===== src/rtl/bus_dma_pkg.sv =====
// Shared bus definitions and DMA state type.
//   BUS_WIDTH / BUS_ACC_WIDTH : data bus width and access-size code width
//   BUS_ACC_1B/2B/4B          : access-size codes
//   dma_state_t               : copy-engine state machine states
//   acc_bytes()               : byte count of an access-size code
package bus_dma_pkg;

  localparam int unsigned BUS_WIDTH     = 32;
  localparam int unsigned BUS_ACC_WIDTH = 2;

  typedef logic [BUS_ACC_WIDTH-1:0] bus_acc_t;

  localparam bus_acc_t BUS_ACC_1B = 2'd0;
  localparam bus_acc_t BUS_ACC_2B = 2'd1;
  localparam bus_acc_t BUS_ACC_4B = 2'd2;

  typedef enum logic [2:0] {
    S_IDLE,
    S_RD_REQ,
    S_RD_WAIT,
    S_WR_REQ,
    S_WR_WAIT
  } dma_state_t;

  function automatic logic [2:0] acc_bytes(input bus_acc_t acc);
    case (acc)
      BUS_ACC_4B: return 3'd4;
      BUS_ACC_2B: return 3'd2;
      default:    return 3'd1;
    endcase
  endfunction

endpackage


===== src/rtl/bus_dma_sizer.sv =====
// Access sizing: picks the widest access allowed by source/destination
// alignment and the remaining byte count.
//   src_lo_i : cur_src[1:0]
//   dst_lo_i : cur_dst[1:0]
//   rem_i    : bytes remaining
//   acc_o    : access-size code
//   n_o      : bytes moved by that access (1, 2 or 4)
module bus_dma_sizer
  import bus_dma_pkg::*;
#(
  parameter int unsigned LEN_WIDTH = 16
) (
  input  logic [1:0]           src_lo_i,
  input  logic [1:0]           dst_lo_i,
  input  logic [LEN_WIDTH-1:0] rem_i,
  output bus_acc_t             acc_o,
  output logic [2:0]           n_o
);

  always_comb begin
    acc_o = BUS_ACC_1B;
    n_o   = 3'd1;
    if (src_lo_i == 2'b00 && dst_lo_i == 2'b00 && rem_i >= LEN_WIDTH'(4)) begin
      acc_o = BUS_ACC_4B;
      n_o   = 3'd4;
    end else if (!src_lo_i[0] && !dst_lo_i[0] && rem_i >= LEN_WIDTH'(2)) begin
      acc_o = BUS_ACC_2B;
      n_o   = 3'd2;
    end
  end

endmodule


===== src/rtl/bus_dma.sv =====
// Memory-to-memory copy engine acting as a single-cycle bus initiator.
// Alternates read and write accesses of the widest legal size; reports
// completion (done), a rejected access (err via fault) or a responder
// timeout (err via watchdog), with err_addr holding the failing address.
//   clk, rstn          : clock, asynchronous active-low reset
//   start, src, dst, len : launch pulse and copy parameters
//   busy, done, err, err_addr : status
//   addr, w_rb, acc, wdata, req : bus request side
//   rdata, resp, fault : bus response side
module bus_dma
  import bus_dma_pkg::*;
#(
  parameter int unsigned VA_WIDTH  = 24,
  parameter int unsigned LEN_WIDTH = 16,
  parameter int unsigned TIMEOUT   = 15
) (
  input  logic                     clk,
  input  logic                     rstn,
  input  logic                     start,
  input  logic [VA_WIDTH-1:0]      src,
  input  logic [VA_WIDTH-1:0]      dst,
  input  logic [LEN_WIDTH-1:0]     len,
  output logic                     busy,
  output logic                     done,
  output logic                     err,
  output logic [VA_WIDTH-1:0]      err_addr,
  output logic [VA_WIDTH-1:0]      addr,
  output logic                     w_rb,
  output logic [BUS_ACC_WIDTH-1:0] acc,
  output logic [BUS_WIDTH-1:0]     wdata,
  output logic                     req,
  input  logic [BUS_WIDTH-1:0]     rdata,
  input  logic                     resp,
  input  logic                     fault
);

  localparam int unsigned WD_W = $clog2(TIMEOUT + 1);
  localparam logic [WD_W-1:0] WD_LAST = WD_W'(TIMEOUT - 1);

  dma_state_t            state_q, state_d;
  logic [VA_WIDTH-1:0]   cur_src_q, cur_src_d;
  logic [VA_WIDTH-1:0]   cur_dst_q, cur_dst_d;
  logic [LEN_WIDTH-1:0]  rem_q, rem_d;
  logic [VA_WIDTH-1:0]   addr_q, addr_d;
  bus_acc_t              acc_q, acc_d;
  logic                  w_rb_q, w_rb_d;
  logic [BUS_WIDTH-1:0]  data_q, data_d;
  logic [VA_WIDTH-1:0]   err_addr_q, err_addr_d;
  logic                  done_q, done_d;
  logic                  err_q, err_d;
  logic [WD_W-1:0]       wd_q, wd_d;

  bus_acc_t              size_acc;
  logic [2:0]            size_n;
  logic [2:0]            n_q;
  logic [LEN_WIDTH-1:0]  rem_next;

  bus_dma_sizer #(
    .LEN_WIDTH(LEN_WIDTH)
  ) u_sizer (
    .src_lo_i(cur_src_q[1:0]),
    .dst_lo_i(cur_dst_q[1:0]),
    .rem_i   (rem_q),
    .acc_o   (size_acc),
    .n_o     (size_n)
  );

  assign n_q      = acc_bytes(acc_q);
  assign rem_next = rem_q - LEN_WIDTH'(n_q);

  always_comb begin
    state_d    = state_q;
    cur_src_d  = cur_src_q;
    cur_dst_d  = cur_dst_q;
    rem_d      = rem_q;
    addr_d     = addr_q;
    acc_d      = acc_q;
    w_rb_d     = w_rb_q;
    data_d     = data_q;
    err_addr_d = err_addr_q;
    done_d     = 1'b0;
    err_d      = 1'b0;
    wd_d       = '0;

    case (state_q)
      S_IDLE: begin
        if (start) begin
          err_addr_d = '0;
          if (len != '0) begin
            cur_src_d = src;
            cur_dst_d = dst;
            rem_d     = len;
            state_d   = S_RD_REQ;
          end else begin
            done_d = 1'b1;
          end
        end
      end
      S_RD_REQ: begin
        addr_d = cur_src_q;
        acc_d  = size_acc;
        w_rb_d = 1'b0;
        if (fault) begin
          err_d      = 1'b1;
          err_addr_d = cur_src_q;
          state_d    = S_IDLE;
        end else begin
          state_d = S_RD_WAIT;
        end
      end
      S_RD_WAIT: begin
        wd_d = wd_q + 1'b1;
        if (resp) begin
          data_d  = rdata;
          state_d = S_WR_REQ;
        end else if (wd_q == WD_LAST) begin
          err_d      = 1'b1;
          err_addr_d = addr_q;
          state_d    = S_IDLE;
        end
      end
      S_WR_REQ: begin
        addr_d = cur_dst_q;
        w_rb_d = 1'b1;
        if (fault) begin
          err_d      = 1'b1;
          err_addr_d = cur_dst_q;
          state_d    = S_IDLE;
        end else begin
          state_d = S_WR_WAIT;
        end
      end
      S_WR_WAIT: begin
        wd_d = wd_q + 1'b1;
        if (resp) begin
          cur_src_d = cur_src_q + VA_WIDTH'(n_q);
          cur_dst_d = cur_dst_q + VA_WIDTH'(n_q);
          rem_d     = rem_next;
          if (rem_next == '0) begin
            done_d  = 1'b1;
            state_d = S_IDLE;
          end else begin
            state_d = S_RD_REQ;
          end
        end else if (wd_q == WD_LAST) begin
          err_d      = 1'b1;
          err_addr_d = addr_q;
          state_d    = S_IDLE;
        end
      end
      default: state_d = S_IDLE;
    endcase
  end

  always_ff @(posedge clk or negedge rstn) begin
    if (!rstn) begin
      state_q    <= S_IDLE;
      cur_src_q  <= '0;
      cur_dst_q  <= '0;
      rem_q      <= '0;
      addr_q     <= '0;
      acc_q      <= BUS_ACC_1B;
      w_rb_q     <= 1'b0;
      data_q     <= '0;
      err_addr_q <= '0;
      done_q     <= 1'b0;
      err_q      <= 1'b0;
      wd_q       <= '0;
    end else begin
      state_q    <= state_d;
      cur_src_q  <= cur_src_d;
      cur_dst_q  <= cur_dst_d;
      rem_q      <= rem_d;
      addr_q     <= addr_d;
      acc_q      <= acc_d;
      w_rb_q     <= w_rb_d;
      data_q     <= data_d;
      err_addr_q <= err_addr_d;
      done_q     <= done_d;
      err_q      <= err_d;
      wd_q       <= wd_d;
    end
  end

  // Request-phase values are driven straight from the working registers so
  // req and its address appear in the first cycle after start; the _q copies
  // then hold them through the wait states.
  always_comb begin
    addr = addr_q;
    acc  = acc_q;
    w_rb = w_rb_q;
    case (state_q)
      S_RD_REQ: begin
        addr = cur_src_q;
        acc  = size_acc;
        w_rb = 1'b0;
      end
      S_WR_REQ: begin
        addr = cur_dst_q;
        w_rb = 1'b1;
      end
      default: ;
    endcase
  end

  assign req      = (state_q == S_RD_REQ) || (state_q == S_WR_REQ);
  assign busy     = (state_q != S_IDLE);
  assign done     = done_q;
  assign err      = err_q;
  assign err_addr = err_addr_q;
  assign wdata    = data_q;

endmodule

===== config.mk =====
export PLATFORM = ihp-sg13g2
export DESIGN_NAME = bus_dma
export DESIGN_NICKNAME = d
export VERILOG_FILES = /design/src/rtl/bus_dma_pkg.sv /design/src/rtl/bus_dma_sizer.sv /design/src/rtl/bus_dma.sv
export SDC_FILE = /design/constraint.sdc
export NUM_CORES = 1
export LEC_CHECK = 0
export ABC_AREA = 1
export ABC_CLOCK_PERIOD_IN_PS = 2800
export BUFFER_PORTS_ARGS = -buffer_cell sg13g2_buf_2
export CAP_MARGIN = 20
export CORE_ASPECT_RATIO = 0.9
export CORE_MARGIN = 22
export CORE_UTILIZATION = 60
export DETAILED_ROUTE_END_ITERATION = 12
export HOLD_SLACK_MARGIN = 0.05
export PLACE_DENSITY = 0.95
export SLEW_MARGIN = 20
export SYNTH_ARGS = -nofsm -noshare
export SYNTH_HDL_FRONTEND = slang
export SYNTH_SLANG_ARGS = --single-unit

===== constraint.sdc =====
create_clock -name clk -period 2.8 [get_ports clk]
set_input_delay 0.14 -clock clk [delete_from_list [all_inputs] [get_ports clk]]
set_output_delay 0.14 -clock clk [all_outputs]
set_load 0.01 [all_outputs]

==> summary.txt, run 1 <==
Run status
  • Status: finished with violations
  • Failing checks: max-fanout violations

Placed design
  • Cell count after placement: 1100
  • PortBufs: 187
  • Hpwl dp: 27110 microns
  • Setup WS pre-CTS: 529.5 ps
  • Final RePlAce weighted congestion: 0.6000

Logic synthesis
  • Sequential area share after synthesis: 52.62%
  • Synth Cell Area: 0.01452 sq mm
  • Post-Syn Instances: 881
  • Mean Syn Cell Area: 16.49 sq um
  • Syn Nets: 982
  • Ys Warns: 1
  • Register bit total from synthesis: 156
  • Post-synth top flop: dfrbpq_1
  • Unique cell type count in the Yosys netlist: 33

Cells and area
  • Syn-to-layout area delta: 32.19%
  • Final #Nets: 1329
  • Fill count: 767
  • Post-Layout Cell Count: 1230
  • ANT cells: 0
  • Fraction of layout cells with a size suffix above 1: 22.36%

Die
  • Die area: 0.03985 sq mm
  • Well-Tap Cells: 0
  • Num rows: 38
  • Die height: 191.6 microns
  • Initial Util: 61.78%
  • Ports: 188
  • Die X-Extent: 208 microns
  • CORE AREA: 0.02351 sq mm

Clock network
  • Worst skew pair latency: 380 ps
  • Clk sinks: 156
  • CTS Buffer Depth: 3
  • H-tree depth: 5
  • CTS tree: done
  • Clock transition at path regs: 30 ps
  • TritonCTS Buffers: 49
  • Root buf cell: buf_8

STA
  • Pins over their fanout limit: 1
  • Fmax: 389.9 MHz
  • Slew headroom: 72.69%
  • Slew Viols, Final: 0
  • Least-Margin Pin Slew: 684.7 ps
  • Clock Skews: 9.422 ps
  • Setup TNS: 0 ps
  • RSZ-0062 raised after global routing: false
  • Final WS setup: 235.3 ps
  • Final Hold Viols: 0
  • Post-layout min period: 2565 ps
  • Final worst path period share: 91.60%
  • Final setup fails: 0

Setup path
  • Worst r2r path cells: 16
  • Startpoint types: register
  • CP Class: register to primary output
  • CP Max Fanout: 8
  • Worst setup EP type: primary output
  • Worst endpoint required time: 2660 ps
  • Crit path DAT: 2420 ps

Detailed routing
  • ANT nets after route: 0
  • Initial DRC count: 724
  • Drt pass-1 iters: 4
  • Vias per Instance: 6.791
  • # DRC: 0
  • Routed wire length: 41820 microns
  • Average wire per standard cell: 34.00 microns
  • DR vias: 8353

Global route
  • GRT overflow: 0
  • Pin count of the biggest net entering global routing: 17
  • GRT Total Usage: 13.88%
  • First-pass GRT wire length: 61930 microns
  • Vias in the first global route: 8017
  • Antenna violations before repair: 0

Power
  • Leakage power: 462.8 nW
  • Power Density: 576.2 mW/mm^2
  • Peak VDD IR: 0.008169 V

Hold path
  • WHS Path Cells: 4
  • Min-Delay Path Class: input pin to register

Job
  • Max-Cap Viols: 0
[flip-flops by register name, indices dropped and copies added (netlist names)]
register and count:
err_addr 24, done 1, w_rb_q 1, acc_q 2, cur_src_q 24, addr_q 24, state_q 3, rem_q 16
wd_q 4, cur_dst_q 24, wdata 32, err 1
[worst paths after layout]
path,slack [ps],to,startpoint
setup / recovery,240,addr[5],state_q[0]
hold / removal,70,cur_dst_q[15],dst[15]
setup reg to reg,400,cur_dst_q[20],acc_q[0]
hold reg to reg,300,rem_q[0],rem_q[0]
max in group asynchronous,1890,addr_q[18],rstn
min in group asynchronous,190,wdata[7],rstn
[cell type report]
class                      instances  area [sq um]  share of cell area [%]
timing repair buffer             350          3585                   18.67
clock inverter                     4         21.77                  0.1134
inverter                         107         598.8                   3.118
sequential                       156          7642                   39.80
multi-input combinational        564          5848                   30.46
clock buffer                      49          1504                   7.834
[kinds of logic (layout without fill, tap and decap cells)]
logic type	count (synthesis)	count (layout)	share of synthesized area, %
AND/OR/NAND/NOR	231	231	14.03
multiplexers	56	56	6.996
buffers and inverters	161	510	7.121
AO/OA/AOI/OAI	253	253	16.83
flip-flops	156	156	52.62
XOR/XNOR	24	24	2.399
[Yosys cell counts, types with 15 or more instances]
master | count | share of area (%)
dfrbpq_1 | 156 | 53
a21oi_1 | 59 | 3.7
o21ai_1 | 132 | 8.2
xnor2_1 | 21 | 2.1
inv_1 | 104 | 3.9
nor2_1 | 37 | 1.8
nand4_1 | 15 | 1.1
a21o_1 | 17 | 1.5
buf_1 | 49 | 2.4
nand3_1 | 24 | 1.5
mux2_1 | 56 | 7.0
a22oi_1 | 43 | 3.2
nand2_1 | 83 | 4.1
[metrics by stage]
stage	util [%]	area (sq um)	power (mW)	hold WS [ps]
finish	81.66	19200	11.06	74.74
global route	81.66	19200	11.53	56.56
CTS	81.66	19200	10.85	51.22
detailed placement	69.83	16420	8.230	277.7
global placement	69.83	16420	8.043	274.8
floorplan	-	14520	6.901	221.4
[critical path: stages (launching register included)]
cell and delay, ps:
dfrbpq_1 200, inv_2 50, nor2_1 320, inv_1 180, nor2_1 330, buf_1 230
buf_1 240, a22oi_1 200, o21ai_1 140, buf_2 150
[what timing repair did]
action                    4_1_cts  5_1_grt
setup buffers                   0        0
hold endpoints to repair       80        0
hold buffers                   77        0
resized for setup               0        0
[routing by layer]
metal / up-vias / track usage, % / wire (microns)
Metal1: 3816 / - / -
Metal2: 3941 / 36.70 / 21470
Metal3: 584 / 19.12 / 16330
Metal4: 12 / 1.829 / 3938
Metal5: - / 0 / 84
[report_power, final]
| part | switching [mW] | internal [mW] |
|---|---|---|
| Clock | 0.808 | 1.70 |
| Sequential | 0.522 | 4.48 |
| Combinational | 2.11 | 1.45 |
[layout by cell type (no fill, tap or decap)]
cell type | synthesis | routed
dfrbpq_1 | 156 | 156
a22oi_1 | 43 | 43
nand3b_1 | 2 | 2
nand2_2 | 12 | 12
and2_1 | 6 | 6
a21oi_1 | 59 | 59
xor2_1 | 3 | 3
buf_16 | 0 | 16
or4_2 | 1 | 1
xnor2_1 | 21 | 21
nand2b_1 | 9 | 9
buf_8 | 2 | 33
nor4_1 | 5 | 5
nor3_2 | 9 | 9
nand4_1 | 15 | 15
dlygate4sd3_1 | 0 | 77
nor3_1 | 12 | 12
or3_1 | 1 | 1
buf_2 | 2 | 191
a21oi_2 | 2 | 2
mux2_1 | 56 | 56
inv_2 | 2 | 2
nand2_1 | 83 | 83
nand3_1 | 24 | 24
inv_8 | 1 | 1
a21o_1 | 17 | 17
buf_1 | 49 | 82
o21ai_1 | 132 | 132
nor2b_1 | 4 | 4
inv_1 | 104 | 108
or2_1 | 3 | 3
nor2_1 | 37 | 37
nor2b_2 | 2 | 2
nor2_2 | 6 | 6
No activity file was read; power rests on OpenSTA's default activity.
==> run 2: changes to the inputs <==
Settings changed: PLACE_DENSITY 0.95 to default, PLACE_DENSITY_LB_ADDON from default to 0.12, SLEW_MARGIN 20 to default.
==> summary.txt, run 2 (synthesis gave the netlist of run 1 again) <==
Setup path
  • Worst setup EP type: register
  • CP Max Fanout: 5 (-3)
  • Worst r2r dst: cur_src_q[19]
  • Worst endpoint required time: 3040 ps (+380 ps)
  • Startpoint types: register
  • Reg2reg start: acc_q[0]
  • Worst r2r path cells: 15 (-1)
  • Reg2reg setup slack: 390 ps (about the same)
  • CP Class: register to register
  • Crit path DAT: 2650 ps (+230 ps)

STA
  • Final setup fails: 0 (unchanged)
  • Final WS setup: 385.6 ps (+150.4 ps)
  • Fmax: 414.2 MHz (+6.2%)
  • Final Hold Viols: 0 (unchanged)
  • Slew headroom: 73.15% (+0.45 points)
  • Clock Skews: 5.585 ps (-3.837 ps)
  • Slew Viols, Final: 0 (unchanged)
  • Post-layout min period: 2414 ps (-150.4 ps)
  • Setup TNS: 0 ps (unchanged)
  • Least-Margin Pin Slew: 673.3 ps (-11.35 ps)
  • Final worst path period share: 86.23% (-5.4 points)
  • RSZ-0062 raised after global routing: false
  • Pins over their fanout limit: 1 (unchanged)

Run status
  • Status: finished with violations
  • Failing checks: max-fanout violations

Cells and area
  • Fill count: 887 (+16%)
  • Fraction of layout cells with a size suffix above 1: 22.42% (+0.062 points)
  • Commonest non-fill, non-tap cell in the layout: buf_2
  • ANT cells: 0 (unchanged)
  • Largest register FFs: 32 (unchanged)
  • Final #Nets: 1339 (+0.75%)
  • Most frequent cells in the layout: 193 x buf_2, 156 x dfrbpq_1, 132 x o21ai_1
  • Post-Layout Cell Count: 1240 (+0.81%)
  • Syn-to-layout area delta: 33.20%

Die
  • Ports: 188 (unchanged)
  • Die X-Extent: 208 microns (unchanged)
  • Well-Tap Cells: 0 (unchanged)
  • Die height: 191.6 microns (unchanged)
  • Initial Util: 61.78% (unchanged)
  • CORE AREA: 0.02351 sq mm (unchanged)
  • Die area: 0.03985 sq mm (unchanged)
  • Num rows: 38 (unchanged)

Job
  • Max-Cap Viols: 0 (unchanged)

Clock network
  • CTS tree: done
  • Clk sinks: 156 (unchanged)
  • Worst skew pair latency: 370 ps (about the same)
  • TritonCTS Buffers: 49 (unchanged)
  • Post-CTS sizing: 0 (unchanged)
  • H-tree depth: 5 (unchanged)
  • Clock transition at path regs: 30 ps (about the same)
  • Root buf cell: buf_8
  • CTS Buffer Depth: 3 (unchanged)

Power
  • Clock power frac: 22.7% (about the same)
  • Leakage power: 429.2 nW (-7.3%)
  • P_int: 7.639 mW (+0.24%)
  • Peak VDD IR: 0.009658 V (+18%)
  • Power Density: 558.2 mW/mm^2 (-3.1%)
  • Total power: 10.80 mW (-2.4%)
  • Switching Fraction: 29.25% (-1.9 points)
  • Flop pwr share: 45.7% (+0.5 points)
  • Switching power total: 3.159 mW (-8.2%)
  • Comb power frac: 31.5% (-0.7 points)

Detailed routing
  • Metal2 wire length: 19560 microns (-8.9%)
  • Uppermost routed layer: Metal5
  • DR vias: 7570 (-9.4%)
  • Drt pass-1 iters: 5 (+1)
  • ANT nets after route: 0 (unchanged)
  • Vias per Instance: 6.105 (-10%)
  • DR WL Metal4: 1767 microns (-55%)
  • Initial DRC count: 517 (-29%)
  • Average wire per standard cell: 28.34 microns (-17%)
  • Routed wire length: 35140 microns (-16%)
  • # DRC: 0 (unchanged)
  • Routed wl Metal3: 13790 microns (-16%)

Global route
  • GRT Total Usage: 11.72% (-2.2 points)
  • Antenna violations before repair: 0 (unchanged)
  • Pin count of the biggest net entering global routing: 17 (unchanged)
  • GRT overflow: 0 (unchanged)
  • Vias in the first global route: 7593 (-5.3%)
  • First-pass GRT wire length: 53590 microns (-13%)

Hold path
  • WHS Path Cells: 5 (+1)
  • Hold endpoint: rem_q[14]
  • Min-Delay Path Class: input pin to register
  • HP Start: len[14]

Placed design
  • Setup WS pre-CTS: 406.0 ps (-123.5 ps)
  • Final RePlAce weighted congestion: 0.5189 (-14%)
  • PortBufs: 187 (unchanged)
  • Cell count after placement: 1103 (+0.27%)
  • Hpwl dp: 25790 microns (-4.9%)
run 2: worst max-delay path, stage by stage (launching register included):
cell,delay [ps]
dfrbpq_1,260
inv_8,50
nor2_2,110
a21oi_2,60
nor2b_2,80
nand2_2,70
nand2_2,50
nand4_1,190
nor3_2,140
nand4_1,310
nor3_2,210
nand4_1,280
nor3_2,220
xor2_1,150
nor2_1,40
o21ai_1,80
run 2: power by group through the flow:
stage	Clock (mW)	Combinational [mW]	Sequential, mW
after floorplan	0	2.03	4.87
after global placement	0	3.22	4.91
after detailed placement	0	3.28	4.93
after CTS	2.45	3.38	4.92
after global routing	2.58	3.75	5.02
final	2.46	3.40	4.94
run 2: final cells by class:
class	instances	area (sq um)	area share, %
Inverter	107	598.8	3.095
Clock buffer	49	1504	7.775
Multi-Input combinational cell	564	5848	30.23
Timing Repair Buffer	360	3732	19.29
Sequential cell	156	7642	39.50
Clock inverter	4	21.77	0.1125
run 2: what timing repair did:
item	CTS	global route
hold buffers	84	0
setup buffers	0	0
hold endpoints to repair	86	0
run 2: worst max path at each step:
stage / from / endpoint / slack [ps] / cells after the start
after global placement: acc_q[0] / cur_dst_q[23] / 550 / 16
after CTS: acc_q[0] / cur_src_q[19] / 400 / 15
final: acc_q[0] / cur_src_q[19] / 390 / 15
after global routing: acc_q[0] / cur_src_q[19] / 150 / 15
after floorplan: acc_q[0] / cur_src_q[19] / 920 / 17
after detailed placement: acc_q[0] / cur_src_q[20] / 410 / 17
run 2: metrics by stage:
step	util (%)	instance area (sq um)	hold slack [ps]
floorplan	-	14520	221.4
global placement	69.96	16450	281.0
detailed placement	69.96	16450	282.8
CTS	82.29	19350	50.17
global route	82.29	19350	52.96
finish	82.29	19350	65.47
run 2: routing by layer:
metal	global-route usage (%)	vias to the layer above
Metal5	0	-
Metal4	0.3903	3
Metal3	16.86	250
Metal2	31.26	3479
Metal1	-	3838
==> run 3: changes to the inputs <==
--- a/config.mk
+++ b/config.mk
@@ -10,7 +10,9 @@
 export BUFFER_PORTS_ARGS = -buffer_cell sg13g2_buf_2
 export CAP_MARGIN = 20
+export CELL_PAD_IN_SITES_DETAIL_PLACEMENT = 1
+export CELL_PAD_IN_SITES_GLOBAL_PLACEMENT = 1
 export CORE_ASPECT_RATIO = 0.9
 export CORE_MARGIN = 22
-export CORE_UTILIZATION = 60
+export CORE_UTILIZATION = 47
 export DETAILED_ROUTE_END_ITERATION = 12
 export HOLD_SLACK_MARGIN = 0.05
==> constraint.sdc (replaced) <==
create_clock -name clk -period 2.8 [get_ports clk]
set_input_delay 0.14 -clock clk [delete_from_list [all_inputs] [get_ports clk]]
set_output_delay 0.14 -clock clk [all_outputs]
set_load 0.005 [all_outputs]
==> summary.txt, run 3 (synthesis gave the netlist of run 1 again) <==
Die
  • Die area: 0.04833 sq mm (+21%)
  • Die height: 210.8 microns (+10%)
  • Well-Tap Cells: 0 (unchanged)
  • Die X-Extent: 229.3 microns (+10%)
  • Initial Util: 48.35% (-13 points)
  • Ports: 188 (unchanged)
  • Num rows: 43 (+13%)
  • CORE AREA: 0.03004 sq mm (+28%)

Clock network
  • CTS Buffer Depth: 3 (unchanged)
  • CTS tree: done
  • Root buf cell: buf_8
  • TritonCTS Buffers: 49 (unchanged)
  • Clk sinks: 156 (unchanged)
  • # Post-CTS Setup Buffers: 0 (unchanged)
  • Worst skew pair latency: 380 ps (about the same)
  • H-tree depth: 5 (unchanged)
  • Clock transition at path regs: 30 ps (about the same)

STA
  • Setup TNS: 0 ps (unchanged)
  • Least-Margin Pin Slew: 664.7 ps (-8.671 ps)
  • Final Hold Viols: 0 (unchanged)
  • Pins over their fanout limit: 1 (unchanged)
  • Fmax: 392.2 MHz (-5.3%)
  • Slew Viols, Final: 0 (unchanged)
  • Clock Skews: 14.80 ps (+9.218 ps)
  • RSZ-0062 raised after global routing: false
  • Final worst path period share: 91.06% (+4.8 points)
  • Final setup fails: 0 (unchanged)
  • Post-layout min period: 2550 ps (+135.2 ps)
  • Slew headroom: 73.49% (+0.35 points)

Setup path
  • Worst endpoint required time: 2660 ps (-380 ps)
  • Crit path DAT: 2410 ps (-240 ps)
  • CP Max Fanout: 8 (+3)
  • Startpoint types: register
  • Worst path cell trace: inv_2 -> nor2_1 -> inv_1 -> nor2_2 -> buf_1 -> buf_1 -> a22oi_1 -> o21ai_1 -> buf_2
  • Worst r2r dst: cur_src_q[19]
  • Worst r2r path cells: 14 (-1)
  • Worst path top cell family by delay: buffers and inverters
  • Reg2reg start: acc_q[0]
  • Worst setup EP type: primary output
  • CP max stage delay: 410 ps (+100 ps)
  • Worst path most repeated cell: buf_1
  • WP buf/inv: 5 (+4)
  • CP max stage cell: nor2_1
  • Reg2reg setup slack: 410 ps (+20 ps)
  • CP Class: register to primary output

Cells and area
  • Commonest non-fill, non-tap cell in the layout: buf_2
  • Fraction of layout cells with a size suffix above 1: 22.54% (+0.12 points)
  • Final #Nets: 1328 (-0.82%)
  • Largest register FFs: 32 (unchanged)
  • Most frequent cells in the layout: 191 x buf_2, 156 x dfrbpq_1, 132 x o21ai_1
  • Syn-to-layout area delta: 32.19%
  • ANT cells: 0 (unchanged)
  • Final instance area: 0.01920 sq mm (-0.76%)

Hold path
  • HP Start: len[11]
  • Min-Delay Path Class: input pin to register
  • Hold endpoint: rem_q[11]
  • WHS Path Cells: 5 (unchanged)

Placed design
  • Final RePlAce weighted congestion: 0.5347 (+3.0%)
  • PortBufs: 187 (unchanged)
  • Placed Area: 0.01641 sq mm (-0.24%)
  • Hpwl dp: 28200 microns (+9.3%)

Global route
  • GRT Total Usage: 11.23% (-0.49 points)
  • Antenna violations before repair: 0 (unchanged)
  • Metal2 Use GR: 28.86% (-2.4 points)
  • Vias in the first global route: 8165 (+7.5%)
  • Layer with the highest usage: Metal2
  • First-pass GRT wire length: 61550 microns (+15%)
  • GR Util Metal3: 17.05% (+0.18 points)
  • GR Util Metal4: 0.2714% (-0.12 points)
  • Pin count of the biggest net entering global routing: 17 (unchanged)
  • GRT overflow: 0 (unchanged)

Detailed routing
  • # DRC: 0 (unchanged)
  • Routed wire length: 41060 microns (+17%)
  • Drt pass-1 iters: 5 (unchanged)
  • Vias per Instance: 6.212 (+1.7%)
  • ANT nets after route: 0 (unchanged)
  • Average wire per standard cell: 33.41 microns (+18%)
  • DR vias: 7634 (+0.85%)
  • Initial DRC count: 498 (-3.7%)

Power
  • Total power: 10.83 mW (+0.26%)
  • Peak VDD IR: 0.007879 V (-18%)
  • Leakage power: 700.6 nW (+63%)
  • Power Density: 563.9 mW/mm^2 (+1.0%)

Run status
  • Failing checks: max-fanout violations
  • Status: finished with violations

Job
  • Max-Cap Viols: 0 (unchanged)
run 3: changes by cell type in the layout (fill, tap and decap cells not counted):
cell and change:
buf_2 -2, buf_4 -1, nor2_2 +2, buf_1 -1, nor2_1 -2, dlygate4sd3_1 -7
run 3: metal layers:
layer	up-vias	wire length [microns]
Metal5	-	0
Metal4	0	1023
Metal2	3688	22560
Metal3	135	17480
Metal1	3811	-
run 3: layout make-up:
cell class                 instances  area (sq um)
sequential                       156          7642
clock inverter                     4         21.77
multi-input combinational        564          5855
timing repair buffer             349          3578
fill                            1914         10840
clock buffer                      49          1504
inverter                         107         598.8
run 3: worst max path at each step:
stage,start,endpoint,slack (ps),cells after the start
2_1_floorplan,acc_q[0],cur_src_q[19],920,17
3_3_place_gp,acc_q[0],cur_src_q[20],510,16
3_5_place_dp,acc_q[0],cur_src_q[20],430,16
4_1_cts,state_q[0],addr[15],150,9
5_1_grt,state_q[0],addr[17],50,9
6_report,state_q[0],addr[17],250,9
run 3: worst register-to-register path, stage by stage, from the launching register on:
cell	delay (ps)
dfrbpq_1	240
inv_8	40
nand2_2	130
xnor2_1	150
nand2_2	80
nand2_2	50
nand4_1	160
nor3_2	120
nand4_1	290
nor3_2	190
nand4_1	300
nor3_2	230
xor2_1	150
nor2_1	40
o21ai_1	80
run 3: power by group:
| part | switching [mW] | internal (mW) | total, mW |
|---|---|---|---|
| Combinational | 1.92 | 1.44 | 3.36 |
| Clock | 0.798 | 1.70 | 2.50 |
| Sequential | 0.494 | 4.47 | 4.97 |
| Total | 3.21 | 7.61 | 10.8 |
run 3: stage by stage:
stage | std cells | setup slack, ps | util (%) | hold WS (ps)
4_1_cts | 1228 | 148.4 | 63.84 | 51.84
6_report | 1229 | 250.4 | 63.92 | 70.68
2_1_floorplan | 881 | 923.0 | - | 221.4
3_3_place_gp | 1099 | 508.5 | 54.63 | 284.8
5_1_grt | 1229 | 45.05 | 63.92 | 54.72
3_5_place_dp | 1099 | 430.5 | 54.63 | 285.7
run 3: what timing repair did:
item                                   in CTS  in global routing
endpoints found under the hold margin      77                  1
resized for setup                           0                  2
hold buffers                               76                  1
setup endpoints to repair                   0                 12
